## config.mk

```make
export PLATFORM = asap7
export DESIGN_NAME = lzs_job_ctrl
export DESIGN_NICKNAME = d
export VERILOG_FILES = /design/src/rtl/lzs_job_pkg.sv /design/src/rtl/lzs_job_cnt.sv /design/src/rtl/lzs_job_ctrl.sv
export SDC_FILE = /design/constraint.sdc
export NUM_CORES = 1
export LEC_CHECK = 0
export BUFFER_PORTS_ARGS = -buffer_cell BUFx2_ASAP7_75t_R
export CAP_MARGIN = 10
export CORE_MARGIN = 1
export CORE_UTILIZATION = 61
export CORNER = BC
export CTS_BUF_LIST = BUFx8_ASAP7_75t_R
export DETAILED_ROUTE_END_ITERATION = 10
export PLACE_DENSITY = 0.87
export SYNTH_ARGS = -nofsm -noshare
export SYNTH_HDL_FRONTEND = slang
export SYNTH_SLANG_ARGS = --single-unit
```

## constraint.sdc

```tcl
# times in ps, capacitances in fF
create_clock -name wb_clk_i -period 980 [get_ports wb_clk_i]
set_input_delay 196 -clock wb_clk_i [delete_from_list [all_inputs] [get_ports wb_clk_i]]
set_output_delay 196 -clock wb_clk_i [all_outputs]
set_load 2 [all_outputs]
```

## src/rtl/lzs_job_pkg.sv

```systemverilog
// lzs_job_pkg: shared constants for the LZS job sequencer.
// State encodings, status codes and descriptor/capability bit positions.
package lzs_job_pkg;

   localparam logic [2:0] ST_IDLE   = 3'd0;
   localparam logic [2:0] ST_PRERST = 3'd1;
   localparam logic [2:0] ST_RUN    = 3'd2;
   localparam logic [2:0] ST_FLUSH  = 3'd3;
   localparam logic [2:0] ST_REPORT = 3'd4;

   localparam logic [1:0] STS_OK      = 2'd0;
   localparam logic [1:0] STS_BADOP   = 2'd1;
   localparam logic [1:0] STS_TIMEOUT = 2'd2;
   localparam logic [1:0] STS_ABORT   = 2'd3;

   localparam int unsigned DC_ENC  = 5;
   localparam int unsigned DC_DEC  = 6;
   localparam int unsigned CAP_ENC = 6;
   localparam int unsigned CAP_DEC = 7;

   // A job is runnable when exactly one operation is requested and the
   // datapath advertises that operation.
   function automatic logic op_valid(input logic enc, input logic dec,
                                     input logic cap_enc, input logic cap_dec);
      return (enc ^ dec) && (enc ? cap_enc : cap_dec);
   endfunction

endpackage

```

## src/rtl/lzs_job_cnt.sv

```systemverilog
// lzs_job_cnt: saturating run-cycle counter, reset-phase down-counter and
// watchdog compare for lzs_job_ctrl.
// Optional feature macro: LZS_JOB_WATCHDOG_EN (watchdog comparator present).
import lzs_job_pkg::*;

module lzs_job_cnt #(
   parameter int unsigned CW = 24
) (
   input  logic          clk_i,
   input  logic          rst_i,
   input  logic          cyc_clr_i,
   input  logic          cyc_inc_i,
   input  logic          dn_load_i,
   input  logic [3:0]    dn_val_i,
   input  logic [CW-1:0] wd_limit_i,
   output logic [CW-1:0] cyc_nxt_o,
   output logic          dn_zero_o,
   output logic          wd_hit_o
);

   logic [CW-1:0] cyc_q, cyc_d;
   logic [3:0]    dn_q, dn_d;

   // Next-state for the run-cycle counter (clear wins, saturates at all-ones)
   always_comb begin
      cyc_d = cyc_q;
      if (cyc_clr_i) begin
         cyc_d = '0;
      end else if (cyc_inc_i && (cyc_q != '1)) begin
         cyc_d = cyc_q + CW'(1);
      end
   end

   // Next-state for the reset-phase down-counter (stops at zero)
   always_comb begin
      dn_d = dn_q;
      if (dn_load_i) begin
         dn_d = dn_val_i;
      end else if (dn_q != '0) begin
         dn_d = dn_q - 4'd1;
      end
   end

   // Counter registers
   always_ff @(posedge clk_i or posedge rst_i) begin
      if (rst_i) begin
         cyc_q <= '0;
         dn_q  <= '0;
      end else begin
         cyc_q <= cyc_d;
         dn_q  <= dn_d;
      end
   end

   assign cyc_nxt_o = cyc_d;
   assign dn_zero_o = (dn_q == '0);

`ifdef LZS_JOB_WATCHDOG_EN
   // Compare against the post-increment count so the limit cycle itself trips
   assign wd_hit_o = (wd_limit_i != '0) && (cyc_d >= wd_limit_i);
`else
   logic unused_wd_limit;
   assign unused_wd_limit = ^wd_limit_i;
   assign wd_hit_o        = 1'b0;
`endif

endmodule

```

## src/rtl/lzs_job_ctrl.sv

```systemverilog
// lzs_job_ctrl: job sequencer for the LZS compression/decompression datapath.
// Accepts a descriptor, checks it against the capability byte, brackets the
// job with datapath reset, and returns tag/code/run-cycle status.
// Optional feature macro: LZS_JOB_WATCHDOG_EN (watchdog TIMEOUT path).
import lzs_job_pkg::*;

module lzs_job_ctrl #(
   parameter int unsigned RST_CYCLES = 4,
   parameter int unsigned CW         = 24
) (
   input  logic          wb_clk_i,
   input  logic          wb_rst_i,
   input  logic          cmd_valid,
   output logic          cmd_ready,
   input  logic [23:0]   cmd_dc,
   input  logic [7:0]    cmd_tag,
   output logic          sts_valid,
   input  logic          sts_ready,
   output logic [7:0]    sts_tag,
   output logic [1:0]    sts_code,
   output logic [CW-1:0] sts_cycles,
   input  logic          abort,
   input  logic [CW-1:0] wd_limit,
   input  logic [7:0]    m_cap,
   input  logic          m_endn,
   output logic          m_reset,
   output logic          m_enable,
   output logic [23:0]   dc
);

   logic [2:0]    state_q, state_d;
   logic [1:0]    code_q, code_d;
   logic [7:0]    tag_q, tag_d;
   logic [23:0]   dc_q, dc_d;
   logic          cmd_ready_q, sts_valid_q, m_reset_q, m_enable_q;
   logic [7:0]    sts_tag_q;
   logic [1:0]    sts_code_q;
   logic [CW-1:0] sts_cycles_q;

   logic          cyc_clr, cyc_inc, dn_load, dn_zero, wd_hit;
   logic [3:0]    dn_val;
   logic [CW-1:0] cyc_nxt;
   logic          op_ok, enter_report;

   logic unused_cap;
   assign unused_cap = ^m_cap[5:0];

   assign op_ok = op_valid(cmd_dc[DC_ENC], cmd_dc[DC_DEC], m_cap[CAP_ENC], m_cap[CAP_DEC]);

   lzs_job_cnt #(.CW(CW)) u_cnt (
      .clk_i      (wb_clk_i),
      .rst_i      (wb_rst_i),
      .cyc_clr_i  (cyc_clr),
      .cyc_inc_i  (cyc_inc),
      .dn_load_i  (dn_load),
      .dn_val_i   (dn_val),
      .wd_limit_i (wd_limit),
      .cyc_nxt_o  (cyc_nxt),
      .dn_zero_o  (dn_zero),
      .wd_hit_o   (wd_hit)
   );

   // Job sequencing: next state, status code and counter controls.
   // PRERST is loaded with RST_CYCLES (the accept cycle is not counted) while
   // FLUSH is loaded with RST_CYCLES-1 since its entry cycle already holds reset.
   always_comb begin
      state_d = state_q;
      code_d  = code_q;
      tag_d   = tag_q;
      dc_d    = dc_q;
      cyc_clr = 1'b0;
      cyc_inc = 1'b0;
      dn_load = 1'b0;
      dn_val  = '0;
      case (state_q)
         ST_IDLE: begin
            if (cmd_valid) begin
               dc_d    = cmd_dc;
               tag_d   = cmd_tag;
               cyc_clr = 1'b1;
               if (op_ok) begin
                  state_d = ST_PRERST;
                  dn_load = 1'b1;
                  dn_val  = 4'(RST_CYCLES);
               end else begin
                  state_d = ST_REPORT;
                  code_d  = STS_BADOP;
               end
            end
         end
         ST_PRERST: begin
            if (abort) begin
               state_d = ST_REPORT;
               code_d  = STS_ABORT;
            end else if (dn_zero) begin
               state_d = ST_RUN;
            end
         end
         ST_RUN: begin
            cyc_inc = 1'b1;
            if (!m_endn) begin
               state_d = ST_REPORT;
               code_d  = STS_OK;
            end else if (abort || wd_hit) begin
               state_d = ST_FLUSH;
               code_d  = abort ? STS_ABORT : STS_TIMEOUT;
               dn_load = 1'b1;
               dn_val  = 4'(RST_CYCLES - 1);
            end
         end
         ST_FLUSH: begin
            if (dn_zero) begin
               state_d = ST_REPORT;
            end
         end
         ST_REPORT: begin
            if (sts_ready) begin
               state_d = ST_IDLE;
            end
         end
         default: begin
            state_d = ST_IDLE;
         end
      endcase
   end

   assign enter_report = (state_d == ST_REPORT) && (state_q != ST_REPORT);

   // State, job context and registered outputs
   always_ff @(posedge wb_clk_i or posedge wb_rst_i) begin
      if (wb_rst_i) begin
         state_q      <= ST_IDLE;
         code_q       <= STS_OK;
         tag_q        <= '0;
         dc_q         <= '0;
         cmd_ready_q  <= 1'b1;
         sts_valid_q  <= 1'b0;
         m_reset_q    <= 1'b1;
         m_enable_q   <= 1'b0;
         sts_tag_q    <= '0;
         sts_code_q   <= '0;
         sts_cycles_q <= '0;
      end else begin
         state_q     <= state_d;
         code_q      <= code_d;
         tag_q       <= tag_d;
         dc_q        <= dc_d;
         cmd_ready_q <= (state_d == ST_IDLE);
         sts_valid_q <= (state_d == ST_REPORT);
         m_reset_q   <= (state_d != ST_RUN);
         m_enable_q  <= (state_d == ST_RUN);
         if (enter_report) begin
            sts_tag_q    <= tag_d;
            sts_code_q   <= code_d;
            sts_cycles_q <= cyc_nxt;
         end
      end
   end

   assign cmd_ready  = cmd_ready_q;
   assign sts_valid  = sts_valid_q;
   assign sts_tag    = sts_tag_q;
   assign sts_code   = sts_code_q;
   assign sts_cycles = sts_cycles_q;
   assign m_reset    = m_reset_q;
   assign m_enable   = m_enable_q;
   assign dc         = dc_q;

endmodule

```

### Word level (Yosys, flattened, before mapping)

Cells that the tools add are included.

* register bits after elaboration: 103
* latch bits: 0
* bits in writable memories: 0
* memory bits (read-only): 0
* word-level logic and storage cells: 68
* memories: 0

* $add $sub $neg: 2
* multiply operators: 0
* divide/modulo/power cells: 0
* magnitude comparators: 0
* eq/ne operators: 9
* shifts and indexed selects: 0
* muxes and demuxes: 34
* bitwise gates (word level): 1
* reduce and logical (&&, ||, !) cells: 9

Operators with widths (number)
* 24-bit 2-to-1 mux: 2
* 3-bit 2-to-1 mux: 10
* 24-bit by 1-bit adder with 24-bit output (second input constant): 1
* 24-bit inequality test (second input constant): 1
* 8-bit 2-to-1 mux: 2
* 3-bit case mux with 5 select lines: 1
* 2-bit 2-to-1 mux: 6
* 3-bit by 2-bit equality test with 1-bit output (second input constant): 3
* 1-bit 2-to-1 mux: 8
* 4-bit 2-to-1 mux: 2
* 3-bit equality test (second input constant): 2
* 3-bit zero test: 2
* 2-bit case mux with 3 select lines: 1
* 3-bit case mux with 2 select lines: 1
* 4-bit zero test: 1
* 4-bit nonzero test: 1
* 4-bit by 1-bit subtractor with 4-bit output (second input constant): 1
* 3-bit by 1-bit equality test with 1-bit output (second input constant): 1
* 1-bit logical AND: 3
* 3-bit by 2-bit inequality test with 1-bit output (second input constant): 1
* 3-bit inequality test (second input constant): 1
* 1-bit case mux with 2 select lines: 1
* 2-bit AND reduction: 1
* 2-bit nonzero test: 1
* 1-bit bitwise XOR: 1

### Longest topological paths before layout

Gate-level depths: netlist of run 1.

* depth after elaboration: 7
* gate-level depth with buffers: 10
* depth with buffers taken out: 6

### Modules after synthesis

From an unflattened synthesis of run 1, not the netlist that was laid out.

* cell total of the unflattened synthesis: 486
* area, all modules: 72.258 sq um

Modules (own cells, without submodules)
* lzs_job_ctrl: times used 1, cells an instance 336, area an instance 49.353 sq um, sequential area each 28.052 sq um
* lzs_job_cnt: times used 1, cells an instance 150, area an instance 22.905 sq um, sequential area each 10.614 sq um

### Worst setup path before layout of run 1

OpenSTA, ideal clock, no wires.

* path type: in2reg
* from: input port cmd_valid
* to: register sts_cycles_q[19], in the netlist sts_cycles[19]
* setup time: 14.7 ps
* arrival time: 345.2 ps
* required time: 965.3 ps
* slack: 620.1 ps
* stages: 8
* path through: INVx1 -> OR3x1 -> OA33x2 -> AO33x2 -> BUFx6f -> INVx2 -> BUFx3 -> OA21x2

* cells in the longest elaborated chain, start to end: 4
* elaborated cells between the ends (all ways): 7
* classes of those cells: 1 x eq/ne; 5 x mux; 1 x reduce/logical

RTL lines
* from (decl): line lzs_job_ctrl.sv:13 `input logic cmd_valid,`
* 3-bit 2-to-1 mux: line lzs_job_ctrl.sv:77 `if (cmd_valid) begin`
* 3-bit case mux with 5 select lines: line lzs_job_ctrl.sv:75 `case (state_q)`
* 3-bit equality test: line lzs_job_ctrl.sv:127 `assign enter_report = (state_d == ST_REPORT) && (state_q != ST_REPORT);`
* 1-bit logical AND: line lzs_job_ctrl.sv:127
* to (signal assigned): line lzs_job_ctrl.sv:155 `sts_cycles_q <= cyc_nxt;`
* to (decl): line lzs_job_ctrl.sv:38 `logic [CW-1:0] sts_cycles_q;`

Parallel ways exist; a longest one is shown, timed or not.
A chain may end at the register's enable or synchronous reset.

### Worst setup path in the final report of run 1

* from: input port cmd_valid
* to: register sts_tag_q[0], in the netlist sts_tag[0]

* cells in the longest elaborated chain, start to end: 4
* elaborated cells between the ends (all ways): 6
* classes of those cells: 1 x eq/ne; 4 x mux; 1 x reduce/logical

RTL lines
* 3-bit 2-to-1 mux: line lzs_job_ctrl.sv:77
* 3-bit case mux with 5 select lines: line lzs_job_ctrl.sv:75
* 3-bit equality test: line lzs_job_ctrl.sv:127
* 1-bit logical AND: line lzs_job_ctrl.sv:127
* to (signal assigned): line lzs_job_ctrl.sv:153 `sts_tag_q <= tag_d;`
* to (decl): line lzs_job_ctrl.sv:36 `logic [7:0] sts_tag_q;`

Parallel ways exist; a longest one is shown, timed or not.

==> impl_metrics.yaml, run 1 <==
final_layout:
  drive_above_1_share: 0.372
  nets: 732
  area_growth_pct: 18.5
  fin_area_sq_um: 85.5
  antenna_cells: 0
routing:
  drt_iter0_drc: 109
  dr.pass1.iters: 4
  vias: 4879
  antenna_left: 0
  vias_per_cell: 6.55
  drc_errors: 0
  wl_per_cell_microns: 1.74
  wl_microns: 1300
global_routing:
  grt_pass1_vias: 4643
  grt_use_total: 0.0976
  grt-ovfl-total: 0
  grt_pass1_wl_microns: 2140
  grt_max_degree: 71
floorplanning:
  die-height_microns: 12.9
  core_area_sq_um: 114
  start_util: 0.634
  placementRows: 39
  die_w_microns: 12.9
  ios: 132
  die-area_sq_um: 166
synthesis:
  syn_inst: 479
  avgSynthCellArea_sq_um: 0.151
  yosys_register_bits: 102
  netlist_area_sq_um: 72.1
  synth_cell_types: 39
  synth-async-reset-ratio: 1.00
  synth-main-ff-cell: "DFFASRHQNx1"
  yosysSeqAreaShare: 0.536
  yosys_warnings: 1
sta:
  maxSlewViolCount: 0
  finalHoldViolCount: 0
  setup_viol: 0
  skew_ps: 3.61
  fin_tns_setup_ps: 0
  fmax_ghz: 2.01
  slew_headroom: 0.246
  fin_crit_ps: 499
  rsz0062_at_grt: "no"
  worst_pin_slew_ps: 241
  fin_crit_sh: 0.509
placement:
  io_buffers: 101
  hpwl_microns: 942
  place_area_sq_um: 83.3
  gp_congestion: 0.563
cts:
  ctsResizeCount: 0
  postCtsSetupRepairBufs: 0
  root_buffer: "BUFx8"
  cts_buffer_depth: 2
  clk_pin_slew_ps: 15
  cts_max_level: 3
  cts_tree: "done"
  clock_sinks: 102
  clk_latency_ps: 43
  numCtsBuffers: 9
  cts_hold_buffers: 0
critical_path:
  cp.arrival_ps: 526
  cp-start-kind: "input port"
  reg2reg_depth: 6
  timing.reg2reg.setup_slack_ps: 545
  crit_path_max_fanout: 47
  crit-reg2reg-launch: "state_q[1]$_DFF_PP0_"
  end_kind: "register"
  crit_type: "input port to register"
  required_ps: 1008
  r2r_end: "sts_tag[0]$_DFFE_PP0P_"
min_path:
  holdPathStages: 1
  min_to: "code_q[1]$_DFF_PP0_"
  min_from: "code_q[1]$_DFF_PP0_"
  hp-class: "register to register"
power:
  cellPowerDensity_nw_per_um2: 6020
  peakVddDrop_uv: 3510
  leakage_uw: 0.0408
job:
  drv_cap: 0
outcome:
  status: "completed"
==> worst max-delay path, stage by stage <==
cell    delay, ps
BUFx2          12
INVx1           5
OR3x1         103
OA33x2         52
AO33x2         65
INVx2          52
OA21x2         27
==> Yosys cell counts, types with 3 or more instances <==
cell / number / share of area
XNOR2x2: 3 / 0.0067
OR4x1: 11 / 0.016
OAI21x1: 14 / 0.023
DFFASRHQNx1: 102 / 0.54
AO22x1: 3 / 0.0055
AND3x1: 18 / 0.022
AO32x1: 5 / 0.0081
OR3x1: 16 / 0.019
XOR2x2: 3 / 0.0067
NAND2x1: 6 / 0.0073
AND2x2: 27 / 0.033
OA211x2: 6 / 0.0097
OR2x2: 36 / 0.044
BUFx2: 16 / 0.016
AOI21x1: 7 / 0.011
NOR3x1: 4 / 0.0089
OA21x2: 40 / 0.057
BUFx3: 7 / 0.0085
BUFx6f: 9 / 0.018
NOR2x1: 15 / 0.018
AO21x1: 29 / 0.035
INVx1: 78 / 0.047
OR5x1: 4 / 0.0065
==> flip-flops by register name, indices dropped and copies added, names as in the netlist <==
register and count:
sts_code 2, state_q 3, sts_tag 8, code_q 2, m_enable 1, m_reset 1, dc 24, tag_q 8
u_cnt.cyc_q 24, u_cnt.dn_q 4, sts_cycles 24, cmd_ready 1
==> how the worst max path moves through the flow <==
stage / from / endpoint / slack (ps) / cells past startpoint
6_report: cmd_valid / sts_tag[0]$_DFFE_PP0P_ / 481 / 7
5_1_grt: cmd_valid / sts_tag[0]$_DFFE_PP0P_ / 469 / 7
4_1_cts: cmd_valid / sts_tag[0]$_DFFE_PP0P_ / 484 / 7
3_5_place_dp: cmd_valid / sts_tag[0]$_DFFE_PP0P_ / 442 / 7
3_3_place_gp: cmd_valid / sts_tag[0]$_DFFE_PP0P_ / 443 / 7
2_1_floorplan: wb_rst_i / cmd_ready$_DFF_PP1_ / 516 / 1
==> power breakdown <==
| part | leakage (uW) | internal (uW) | switching [uW] |
|---|---|---|---|
| clock network | 0.00182 | 49.1 | 53.5 |
| logic | 0.0277 | 105 | 110 |
| registers | 0.0112 | 179 | 18.1 |
==> metal layers <==
layer	share of wire	wire, microns	GRT usage	vias to the layer above
M2	0.35	458	0.226	2649
M3	0.48	627	0.194	353
M1	-	-	-	1818
M6	0	0	0	0
M4	0.13	165	0.0317	59
M7	0	0	0	-
M5	0.038	49	0.0309	0
==> cells in the final DEF, fill, tap and decap left out, types with 7 or more instances in the layout <==
cell type,n
OAI21x1,14
BUFx2,101
INVx1,77
AO21x1,29
NOR2x1,15
BUFx8,10
AND2x2,27
DFFASRHQNx1,102
TIEHIx1,102
OR2x2,36
AND3x1,18
OA21x2,40
AOI21x1,7
OR4x1,11
OR3x1,16
==> through the flow <==
step	util	total power [uW]	hold WS (ps)	worst slack (ps)	cells
2_1_floorplan	-	379	36.1	516	580
3_3_place_gp	0.732	411	38.3	443	729
3_5_place_dp	0.732	415	38.8	442	729
4_1_cts	0.752	517	39.0	484	745
5_1_grt	0.752	532	40.3	469	745
6_report	0.752	515	38.5	481	745
==> area by class of cell <==
| class | count | area [sq um] |
|---|---|---|
| tap | 78 | 2.27 |
| clock inverter | 6 | 0.437 |
| timing repair buffer | 103 | 7.54 |
| tie | 102 | 4.46 |
| fill | 572 | 28.2 |
| sequential | 102 | 38.7 |
| clock buffer | 10 | 1.75 |
| inverter | 79 | 3.48 |
| multi-input combinational | 265 | 26.9 |
==> cells by family (layout without fill, tap and decap cells) <==
| group | count (synthesis) | after routing | synth area share |
|---|---|---|---|
| buffers and inverters | 111 | 198 | 0.0909 |
| and+or+nand+nor | 148 | 148 | 0.195 |
| other | 1 | 102 | 0.000606 |
| DFF | 102 | 102 | 0.536 |
| xor gates and xnor gates | 6 | 6 | 0.0133 |
| AOI/OAI and AO/OA | 111 | 111 | 0.165 |
Note: power is estimated with default switching activity, not from simulation.
==> inputs of run 2 (changes only) <==
--- a/config.mk
+++ b/config.mk
@@ -5,14 +5,15 @@
 export SDC_FILE = /design/constraint.sdc
 export NUM_CORES = 1
 export LEC_CHECK = 0
+export ABC_AREA = 1
 export BUFFER_PORTS_ARGS = -buffer_cell BUFx2_ASAP7_75t_R
 export CAP_MARGIN = 10
 export CORE_MARGIN = 1
-export CORE_UTILIZATION = 61
+export CORE_UTILIZATION = 51
 export CORNER = BC
 export CTS_BUF_LIST = BUFx8_ASAP7_75t_R
 export DETAILED_ROUTE_END_ITERATION = 10
-export PLACE_DENSITY = 0.87
+export PLACE_DENSITY = 0.77
 export SYNTH_ARGS = -nofsm -noshare
 export SYNTH_HDL_FRONTEND = slang
 export SYNTH_SLANG_ARGS = --single-unit
==> constraint.sdc (replaced) <==
# times in ps, capacitances in fF
create_clock -name wb_clk_i -period 410 [get_ports wb_clk_i]
set_input_delay 82 -clock wb_clk_i [delete_from_list [all_inputs] [get_ports wb_clk_i]]
set_output_delay 82 -clock wb_clk_i [all_outputs]
set_load 2 [all_outputs]
==> impl_metrics.yaml, run 2 <==
outcome:
  status: "completed"
routing:
  wl_m3_microns: 656
  drt_iter0_drc: 85
  wl_per_cell_microns: 1.52
  wl_m4_microns: 94
  dr.pass1.iters: 4
  wl_microns: 1300
  drt-m2-wl_microns: 491
  top_layer: "M5"
  drc_errors: 0
  vias_per_cell: 5.88
  antenna_left: 0
  vias: 5033
floorplanning:
  die-area_sq_um: 204
  ios: 132
  core_area_sq_um: 148
  die_w_microns: 14.3
  die-height_microns: 14.3
  start_util: 0.518
  placementRows: 45
synthesis:
  netlist_area_sq_um: 76.8
  yosysTopAreaCell: "DFFASRHQNx1"
  yosys_warnings: 1
  synth_comb_area_leader: "simple AND/OR/NAND/NOR gates"
  synth.area.top_cells: "DFFASRHQNx1 (50%), NOR2x1 (10%), INVx1 (7.2%)"
  synth-async-reset-ratio: 1.00
  syn_inst: 560
  synth_cell_types: 25
  yosysSeqAreaShare: 0.504
  synth-main-ff-cell: "DFFASRHQNx1"
  synth-simple-area-share: 0.255
  avgSynthCellArea_sq_um: 0.137
  yosys_register_bits: 102
  yosysMostFrequentCell: "INVx1"
  synth_compound_area_frac: 0.142
  netlist_top_cells_count: "INVx1 (127), DFFASRHQNx1 (102), NOR2x1 (91)"
  yosys.area_share.adder: 0
  synth_xor_area_frac: 0.00836
  synth.top_cell.area_share: 0.504
power:
  p_clk_frac: 0.158
  intPower_uw: 935
  comb_power_share: 0.462
  sw_frac_of_total: 0.401
  cellPowerDensity_nw_per_um2: 16800
  switching_power_uw: 627
  peakVddDrop_uv: 6010
  leakage_uw: 0.0398
  p_seq_frac: 0.380
global_routing:
  grt_pass1_wl_microns: 2210
  grt_max_degree: 65
  grt_pass1_vias: 5061
  grt-ovfl-total: 0
  grt_use_total: 0.0814
cts:
  numCtsBuffers: 9
  cts_max_level: 3
  root_buffer: "BUFx8"
  clk_latency_ps: 43
  clk_pin_slew_ps: 14
  cts_hold_buffers: 0
  clock_sinks: 102
  cts_buffer_depth: 2
  ctsResizeCount: 0
  postCtsSetupRepairBufs: 0
  cts_tree: "done"
placement:
  gp_congestion: 0.567
  io_buffers: 101
  hpwl_microns: 1000
  dp.cells: 841
sta:
  setup_viol: 0
  fin_crit_sh: 0.688
  maxSlewViolCount: 0
  slew_headroom: 0.398
  worst_pin_slew_ps: 193
  fin_tns_setup_ps: 0
  skew_ps: 3.43
  holdWs_ps: 38.6
  fin_crit_ps: 282
  finalHoldViolCount: 0
  rsz0062_at_grt: "no"
  fmax_ghz: 3.55
final_layout:
  nets: 832
  area_growth_pct: 21.0
  layout_commonest_cell: "INVx1"
  layout_common_cells: "INVx1 (126), DFFASRHQNx1 (102), TIEHIx1 (102)"
  antenna_cells: 0
  multi_input_area_sq_um: 31.2
  final_cells: 856
  drive_above_1_share: 0.204
  fillers: 820
  post-route-util: 0.627
  seqCellArea_sq_um: 38.7
critical_path:
  crit_path_max_fanout: 11
  crit_type: "register to register"
  required_ps: 438
  cp.arrival_ps: 310
  reg2reg_depth: 10
  critical-path-max-stage-delay_ps: 53
  cp_common_cell: "NAND2x1"
  timing.reg2reg.setup_slack_ps: 128
  end_kind: "register"
  cpMaxStageDelayCell: "DFFASRHQNx1"
  cp-start-kind: "register"
  path_cells: "NAND2x1 -> NOR2x2 -> NAND2x1 -> INVx1 -> AOI21x1 -> AOI21x1 -> BUFx3 -> INVx1 -> NAND2x1 -> NAND2x1"
min_path:
  hp-class: "register to register"
  holdPathStages: 1
job:
  drv_cap: 0
==> run 2: power groups by stage <==
stage / clock, uW / sequential, uW / combinational (uW)
4_1_cts: 250 / 594 / 727
2_1_floorplan: 0 / 596 / 557
3_5_place_dp: 0 / 602 / 724
5_1_grt: 261 / 600 / 761
6_report: 246 / 593 / 722
3_3_place_gp: 0 / 599 / 715
==> run 2: critical path: cells and delay by family, from the launching register on <==
family	cells	cell delay, ps
flops	1	53
compound gates	2	53
simple gates	5	94
buf+inv	3	62
==> run 2: metrics by stage <==
step / worst slack (ps) / instance area (sq um) / total power, uW
2_1_floorplan: 60.3 / 81.2 / 1150
3_3_place_gp: 106 / 90.6 / 1310
4_1_cts: 129 / 92.9 / 1570
3_5_place_dp: 103 / 90.6 / 1330
6_report: 128 / 92.9 / 1560
5_1_grt: 117 / 92.9 / 1620
==> run 2: final cells by class <==
type | instances | area share
Clock buffer | 10 | 0.0188
Clock inverter | 5 | 0.00675
Inverter | 128 | 0.0606
Multi-Input combinational cell | 312 | 0.335
Sequential cell | 102 | 0.416
Tap cell | 90 | 0.0282
Tie cell | 102 | 0.0480
Timing Repair Buffer | 107 | 0.0861
==> run 2: metal layers <==
metal,vias to the layer above,global-route usage
M2,2749,0.171
M5,0,0.0339
M7,-,0
M6,0,0
M3,243,0.169
M1,1980,-
M4,61,0.0249
==> run 2: cells by family (layout without fill, tap and decap cells) <==
| kind of cell | after synthesis | after routing |
|---|---|---|
| and+or+nand+nor | 204 | 204 |
| other | 1 | 102 |
| buffers and inverters | 145 | 250 |
| DFF | 102 | 102 |
| xor gates and xnor gates | 4 | 4 |
| AOI/OAI and AO/OA | 104 | 104 |
==> run 2: worst paths after layout <==
| check | from | to |
|---|---|---|
| worst max register to register | state_q[2]$_DFF_PP0_ | sts_cycles[6]$_DFFE_PP0P_ |
| worst min-delay path | sts_tag[5]$_DFFE_PP0P_ | sts_tag[5]$_DFFE_PP0P_ |
| worst max-delay path | state_q[2]$_DFF_PP0_ | sts_cycles[6]$_DFFE_PP0P_ |
| max in group asynchronous | wb_rst_i | sts_tag[0]$_DFFE_PP0P_ |
| worst min register to register | sts_tag[5]$_DFFE_PP0P_ | sts_tag[5]$_DFFE_PP0P_ |
| min in group asynchronous | wb_rst_i | sts_cycles[18]$_DFFE_PP0P_ |
